### config.mk
export PLATFORM = asap7
export DESIGN_NAME = signed_divider_seq_flat
export DESIGN_NICKNAME = d
export VERILOG_FILES = /design/src/rtl/signed_divider_seq_pkg.sv /design/src/rtl/signed_divider_seq_if.sv /design/src/rtl/signed_divider_seq_restoring_div_step.sv /design/src/rtl/signed_divider_seq.sv /design/src/flat_wrapper.sv
export SDC_FILE = /design/constraint.sdc
export NUM_CORES = 1
export LEC_CHECK = 0
export BUFFER_PORTS_ARGS = -buffer_cell BUFx2_ASAP7_75t_R
export CAP_MARGIN = 40
export CORE_ASPECT_RATIO = 1.2
export CORE_MARGIN = 2
export CORE_UTILIZATION = 40
export CORNER = BC
export CTS_BUF_LIST = BUFx8_ASAP7_75t_R
export DETAILED_ROUTE_END_ITERATION = 16
export GPL_TIMING_DRIVEN = 0
export SKIP_CTS_REPAIR_TIMING = 1
export SLEW_MARGIN = 25
export SYNTH_ARGS = -nofsm -noshare
export SYNTH_HDL_FRONTEND = slang
export SYNTH_SLANG_ARGS = --single-unit
### constraint.sdc
# times in ps, capacitances in fF
create_clock -name clk -period 420 [get_ports clk]
set_input_delay 42 -clock clk [delete_from_list [all_inputs] [get_ports clk]]
set_output_delay 42 -clock clk [all_outputs]
set_load 5 [all_outputs]
### src/rtl/signed_divider_seq_pkg.sv
// Shared types and helpers for the sequential signed divider.
package divider_pkg;

  typedef enum logic [1:0] {
    IDLE = 2'd0,
    CALC = 2'd1,
    FIX  = 2'd2,
    DONE = 2'd3
  } state_t;

  // Widest operand the magnitude helper supports.
  localparam int unsigned ABS_W = 64;

  // Bits needed to represent values 0..v-1 (ceil(log2(v))).
  function automatic int unsigned clog2(input int unsigned v);
    int unsigned r;
    r = 0;
    for (int unsigned i = 0; i < 32; i++) begin
      if ((64'(1) << i) < 64'(v)) r = i + 1;
    end
    return r;
  endfunction

  // Two's-complement magnitude of a sign-extended value; callers truncate
  // to their own width, so the most negative N-bit value maps to 2^(N-1).
  function automatic logic [ABS_W-1:0] abs_n(input logic [ABS_W-1:0] v);
    return v[ABS_W-1] ? ((~v) + ABS_W'(1)) : v;
  endfunction

endpackage

### src/rtl/signed_divider_seq_if.sv
// Load/result bus of the sequential signed divider.
interface signed_divider_seq_if #(
  parameter int unsigned N = 8
);
  logic         load;
  logic [N-1:0] A;
  logic [N-1:0] B;
  logic [N-1:0] Q;
  logic [N-1:0] R;
  logic         busy;
  logic         done;
  logic         dz;
  logic         ovf;

  modport master (
    output load, A, B,
    input  Q, R, busy, done, dz, ovf
  );

  modport slave (
    input  load, A, B,
    output Q, R, busy, done, dz, ovf
  );
endinterface

### src/rtl/signed_divider_seq_restoring_div_step.sv
// One combinational restoring-division iteration on unsigned magnitudes.
module restoring_div_step #(
  parameter int unsigned N = 8
) (
  input  logic [N-1:0] i_rem,
  input  logic         i_msb,
  input  logic [N-1:0] i_bmag,
  output logic [N-1:0] o_rem,
  output logic         o_qbit
);
  logic [N:0] w_shift;
  logic [N:0] w_trial;

  // Shift next dividend bit into the remainder and trial-subtract |B|;
  // bit N of the difference is the borrow that selects restore.
  always_comb begin
    w_shift = {i_rem, i_msb};
    w_trial = w_shift - {1'b0, i_bmag};
    o_qbit  = ~w_trial[N];
    o_rem   = w_trial[N] ? w_shift[N-1:0] : w_trial[N-1:0];
  end
endmodule

### src/rtl/signed_divider_seq.sv
// Sequential signed divider: radix-2 restoring on magnitudes, then sign fixup.
// Fixed latency of N+1 clocks from the load edge to done.
module signed_divider_seq #(
  parameter int unsigned N = 8
) (
  input  logic                 clk,
  input  logic                 rst,
  signed_divider_seq_if.slave  bus
);
  import divider_pkg::*;

  localparam int unsigned   CW      = clog2(N + 1);
  localparam logic [N-1:0]  MIN_VAL = {1'b1, {(N-1){1'b0}}};

  state_t         r_state;
  logic [CW-1:0]  r_cnt;
  logic [N-1:0]   r_rem;
  logic [N-1:0]   r_dvd;
  logic [N-1:0]   r_bmag;
  logic [N-1:0]   r_a_orig;
  logic           r_sa;
  logic           r_sb;
  logic [N-1:0]   r_q;
  logic [N-1:0]   r_r;
  logic           r_busy;
  logic           r_done;
  logic           r_dz;
  logic           r_ovf;

  logic [N-1:0]   w_next_rem;
  logic           w_qbit;
  logic [N-1:0]   w_amag;
  logic [N-1:0]   w_bmag;

  // Operand magnitudes; -2^(N-1) becomes the unsigned value 2^(N-1).
  always_comb begin
    w_amag = N'(abs_n(ABS_W'($signed(bus.A))));
    w_bmag = N'(abs_n(ABS_W'($signed(bus.B))));
  end

  restoring_div_step #(.N(N)) u_step (
    .i_rem  (r_rem),
    .i_msb  (r_dvd[N-1]),
    .i_bmag (r_bmag),
    .o_rem  (w_next_rem),
    .o_qbit (w_qbit)
  );

  // Control FSM, iteration counter, datapath registers and result fixup.
  // r_dvd shifts the dividend out of its MSB while quotient bits enter at
  // the LSB, so after N iterations it holds |Q|.
  always_ff @(posedge clk or negedge rst) begin
    if (!rst) begin
      r_state  <= IDLE;
      r_cnt    <= '0;
      r_rem    <= '0;
      r_dvd    <= '0;
      r_bmag   <= '0;
      r_a_orig <= '0;
      r_sa     <= 1'b0;
      r_sb     <= 1'b0;
      r_q      <= '0;
      r_r      <= '0;
      r_busy   <= 1'b0;
      r_done   <= 1'b0;
      r_dz     <= 1'b0;
      r_ovf    <= 1'b0;
    end else begin
      case (r_state)
        IDLE, DONE: begin
          if (bus.load) begin
            r_dvd    <= w_amag;
            r_bmag   <= w_bmag;
            r_a_orig <= bus.A;
            r_sa     <= bus.A[N-1];
            r_sb     <= bus.B[N-1];
            r_dz     <= (bus.B == '0);
            r_ovf    <= (bus.A == MIN_VAL) && (bus.B == '1);
            r_rem    <= '0;
            r_cnt    <= '0;
            r_done   <= 1'b0;
            r_busy   <= 1'b1;
            r_state  <= CALC;
          end
        end
        CALC: begin
          r_rem <= w_next_rem;
          r_dvd <= {r_dvd[N-2:0], w_qbit};
          r_cnt <= r_cnt + CW'(1);
          if (r_cnt == CW'(N - 1)) r_state <= FIX;
        end
        FIX: begin
          if (r_dz) begin
            r_q <= '1;
            r_r <= r_a_orig;
          end else if (r_ovf) begin
            r_q <= MIN_VAL;
            r_r <= '0;
          end else begin
            r_q <= (r_sa ^ r_sb) ? ('0 - r_dvd) : r_dvd;
            r_r <= r_sa ? ('0 - r_rem) : r_rem;
          end
          r_busy  <= 1'b0;
          r_done  <= 1'b1;
          r_state <= DONE;
        end
        default: r_state <= IDLE;
      endcase
    end
  end

  assign bus.Q    = r_q;
  assign bus.R    = r_r;
  assign bus.busy = r_busy;
  assign bus.done = r_done;
  assign bus.dz   = r_dz;
  assign bus.ovf  = r_ovf;
endmodule

### src/flat_wrapper.sv
// flat-port wrapper written by rule: the top's interface ports become plain ports
module signed_divider_seq_flat import divider_pkg::*;
#(
  parameter int unsigned N = 8
)
  (clk, rst, bus_load, bus_A, bus_B, bus_Q, bus_R, bus_busy, bus_done, bus_dz, bus_ovf);
  signed_divider_seq_if #(.N(N)) bus_i ();
  input  logic clk;
  input  logic rst;
  input wire logic [$bits(bus_i.load)-1:0] bus_load;
  input wire logic [$bits(bus_i.A)-1:0] bus_A;
  input wire logic [$bits(bus_i.B)-1:0] bus_B;
  output wire logic [$bits(bus_i.Q)-1:0] bus_Q;
  output wire logic [$bits(bus_i.R)-1:0] bus_R;
  output wire logic [$bits(bus_i.busy)-1:0] bus_busy;
  output wire logic [$bits(bus_i.done)-1:0] bus_done;
  output wire logic [$bits(bus_i.dz)-1:0] bus_dz;
  output wire logic [$bits(bus_i.ovf)-1:0] bus_ovf;
  assign bus_i.load = bus_load;
  assign bus_i.A = bus_A;
  assign bus_i.B = bus_B;
  assign bus_Q = bus_i.Q;
  assign bus_R = bus_i.R;
  assign bus_busy = bus_i.busy;
  assign bus_done = bus_i.done;
  assign bus_dz = bus_i.dz;
  assign bus_ovf = bus_i.ovf;
  signed_divider_seq #(.N(N)) u_core (.clk(clk), .rst(rst), .bus(bus_i));
endmodule
==> flow_summary.yaml <==
status:
  outcome: "finished clean"
worst_setup_path:
  critPathMaxFanout: 10
  cp-end-kind: "register"
  cp.arrival_ps: 309
  crit_type: "register to register"
  cpPeakStageDelay_ps: 59
  path_cells: "AND2x2 > FAx1 > INVx1 > MAJx2 > AO211x2 > AO221x1 > AND3x2 > BUFx6f > OR2x2 > AO32x1"
  cp.required_ps: 446
  startpoint_type: "register"
  cpLargestDelayFamily: "simple AND/OR/NAND/NOR gates"
  crit_buf_inv: 2
  slowest_stage: "DFFASRHQNx1"
synthesis:
  synth_top_area_share: 0.402
  avgSynthCellArea_sq_um: 0.142
  synth_seq_cells: 59
  ys_types: 40
  seq_area_frac_synth: 0.402
  synth_top_cell_by_area: "DFFASRHQNx1"
  synthCells: 392
  syn-cell-area_sq_um: 55.6
  synthTopCellsByArea: "DFFASRHQNx1 40%, XNOR2x2 8.4%, AOI21x1 4.6%"
  ys_warn_count: 1
cts:
  cts_tree: "built"
  clockRootBuffer: "BUFx8"
  cts_num_sinks: 59
  clk_path_buf_depth: 2
  htree_levels: 3
  numCtsBuffers: 9
  path_clk_slew_ps: 11
  clock_latency_ps: 40
floorplanning:
  rows: 47
  die_w_um: 14.8
  initial_core_util: 0.410
  pin_count: 39
  die_h_um: 16.9
  die-area_sq_um: 250
  core_area_sq_um: 136
global_routing:
  overflow: 0
  grt_pass1_wl_um: 1850
  grt_max_degree: 29
  track_usage: 0.0585
  first_global_vias: 3756
drt:
  drc: 0
  vias_per_cell: 6.56
  wl_per_cell_um: 1.95
  dr.pass1.iters: 3
  ant_nets: 0
  dr.first_iter.drc_count: 66
  wl_um: 1170
  vias: 3920
placement:
  dpl.cell_count: 582
  place_congestion: 0.580
  post-place-ws_ps: 144
  port_buffers: 36
  place_hpwl_um: 922
sta:
  finClkSkew_ps: 2.38
  tightest_slew_ps: 71.6
  setup_ws_ps: 138
  finalHoldViolCount: 0
  rsz0062_at_grt: "no"
  clock.fmax_mhz: 3540
  tns_ps: 0
  slew_viol_final: 0
  finalCriticalPeriod_ps: 282
  slew_headroom: 0.776
  finalCritPeriodShare: 0.672
  setup-violations-final: 0
pwr:
  leakage_nw: 35.9
  power.total_mw: 1.65
  ir_drop_mv: 6.63
  p_per_area_nw_per_um2: 25000
cells_and_area:
  diodes: 0
  fin_cells: 598
  fillers: 763
  utilization: 0.488
  syn_to_final_growth_pct: 19.1
  nets: 519
  drive_gt1_frac: 0.359
hold_path:
  hold_class: "input port to async pin"
job:
  maxCapViolCount: 0
-- cells in the mapped netlist (all sizes together) --
cell,n
AO221,3
OAI21,14
XNOR2,31
BUF,21
OA211,14
OA222,4
AND4,3
AO32,9
OA21,23
NAND2,21
DFFASRHQN,59
AOI22,2
FA,1
AND5,1
OAI22,1
AO22,2
XOR2,3
INV,50
OR2,12
TIEHI,1
AO222,1
AO21,27
MAJ,3
AO211,2
NOR2,16
AO31,1
AND2,11
AND3,13
OR3,14
AOI211,1
OR4,6
AOI21,22
-- metal layers --
layer  up-vias  GRT usage  routed length, um  share of wire
M7           -          0                  0              0
M3         151      0.126                620           0.53
M2        2244      0.120                447           0.38
M6           0          0                  0              0
M5           0     0.0191                 33          0.028
M4          30     0.0173                 65          0.056
M1        1495          -                  -              -
-- cell type report --
type | count | area (sq um) | share of cell area
multi-input combinational | 261 | 29.2 | 0.441
sequential | 59 | 22.4 | 0.338
timing repair buffer | 38 | 3.21 | 0.0484
tap | 94 | 2.74 | 0.0414
tie | 59 | 2.58 | 0.0390
inverter | 50 | 2.27 | 0.0343
clock buffer | 10 | 1.75 | 0.0264
buffer | 21 | 1.74 | 0.0262
clock inverter | 6 | 0.379 | 0.00572
-- worst register-to-register path, stage delays in order (launching register included) --
cell and delay (ps):
DFFASRHQNx1 59, AND2x2 25, FAx1 18, INVx1 12, MAJx2 22, AO211x2 23, AO221x1 21, AND3x2 30
BUFx6f 21, OR2x2 18, AO32x1 18
-- kinds of logic after synthesis --
kind of cell             after synthesis  synth area share
AO/OA/AOI/OAI                        126             0.260
AND/OR/NAND/NOR                       97             0.156
buffers and inverters                 71            0.0721
flip-flops                            59             0.402
XOR/XNOR                              34            0.0985
adder cells (fa/ha/maj)                4            0.0107
other                                  1          0.000786
-- path summary, 6_finish.rpt --
check | from | depth (start not counted) | to | slack, ps
max | u_core.r_dvd[7]$_DFFE_PN0P_ | 10 | u_core.r_rem[1]$_DFFE_PN0P_ | 138
min | rst | 1 | u_core.bus.done$_DFFE_PN0P_ | 7
max reg2reg | u_core.r_dvd[7]$_DFFE_PN0P_ | 10 | u_core.r_rem[1]$_DFFE_PN0P_ | 138
min reg2reg | u_core.bus.Q[6]$_DFFE_PN0P_ | 1 | u_core.bus.Q[6]$_DFFE_PN0P_ | 39
max in group asynchronous | rst | 3 | u_core.r_bmag[7]$_DFFE_PN0P_ | 348
min in group clk | bus_A[6] | 2 | u_core.r_a_orig[6]$_DFFE_PN0P_ | 21
-- placed cells by master, fill, tap and decap left out, drive strengths merged --
master	n
TIEHI	59
BUF	69
AO211	2
AO32	9
AOI211	1
AND5	1
AO21	27
FA	1
AND4	3
OR4	6
OR2	12
OA211	14
NOR2	16
XOR2	3
AO222	1
AND2	11
DFFASRHQN	59
INV	56
AO22	2
AOI22	2
AOI21	22
MAJ	3
AO221	3
OAI21	14
AO31	1
NAND2	21
OA21	23
XNOR2	31
OR3	14
OAI22	1
AND3	13
OA222	4
-- registers in the layout (all words and copies together) (netlist names) --
| register | count |
|---|---|
| u_core.bus.Q | 8 |
| u_core.bus.R | 8 |
| u_core.r_bmag | 8 |
| u_core.r_dvd | 8 |
| u_core.r_rem | 8 |
| u_core.r_a_orig | 7 |
| u_core.r_cnt | 4 |
| u_core.r_state | 2 |
| u_core.bus.busy | 1 |
| u_core.bus.done | 1 |
| u_core.bus.dz | 1 |
| u_core.bus.ovf | 1 |
| u_core.r_sa | 1 |
| u_core.r_sb | 1 |
-- per-stage QoR --
stage	cell area (sq um)	hold WS, ps
floorplan	58.2	25.1
global placement	63.5	38.5
detailed placement	64.1	38.8
CTS	66.3	6.98
global route	66.3	6.28
finish	66.3	6.69
-- power by group --
part,leakage (nW),internal [mW],switching (mW)
sequential,7.03,0.357,0.0962
combinational,27.2,0.518,0.485
clock,1.75,0.112,0.0857
(Power assumes the default switching activity.)
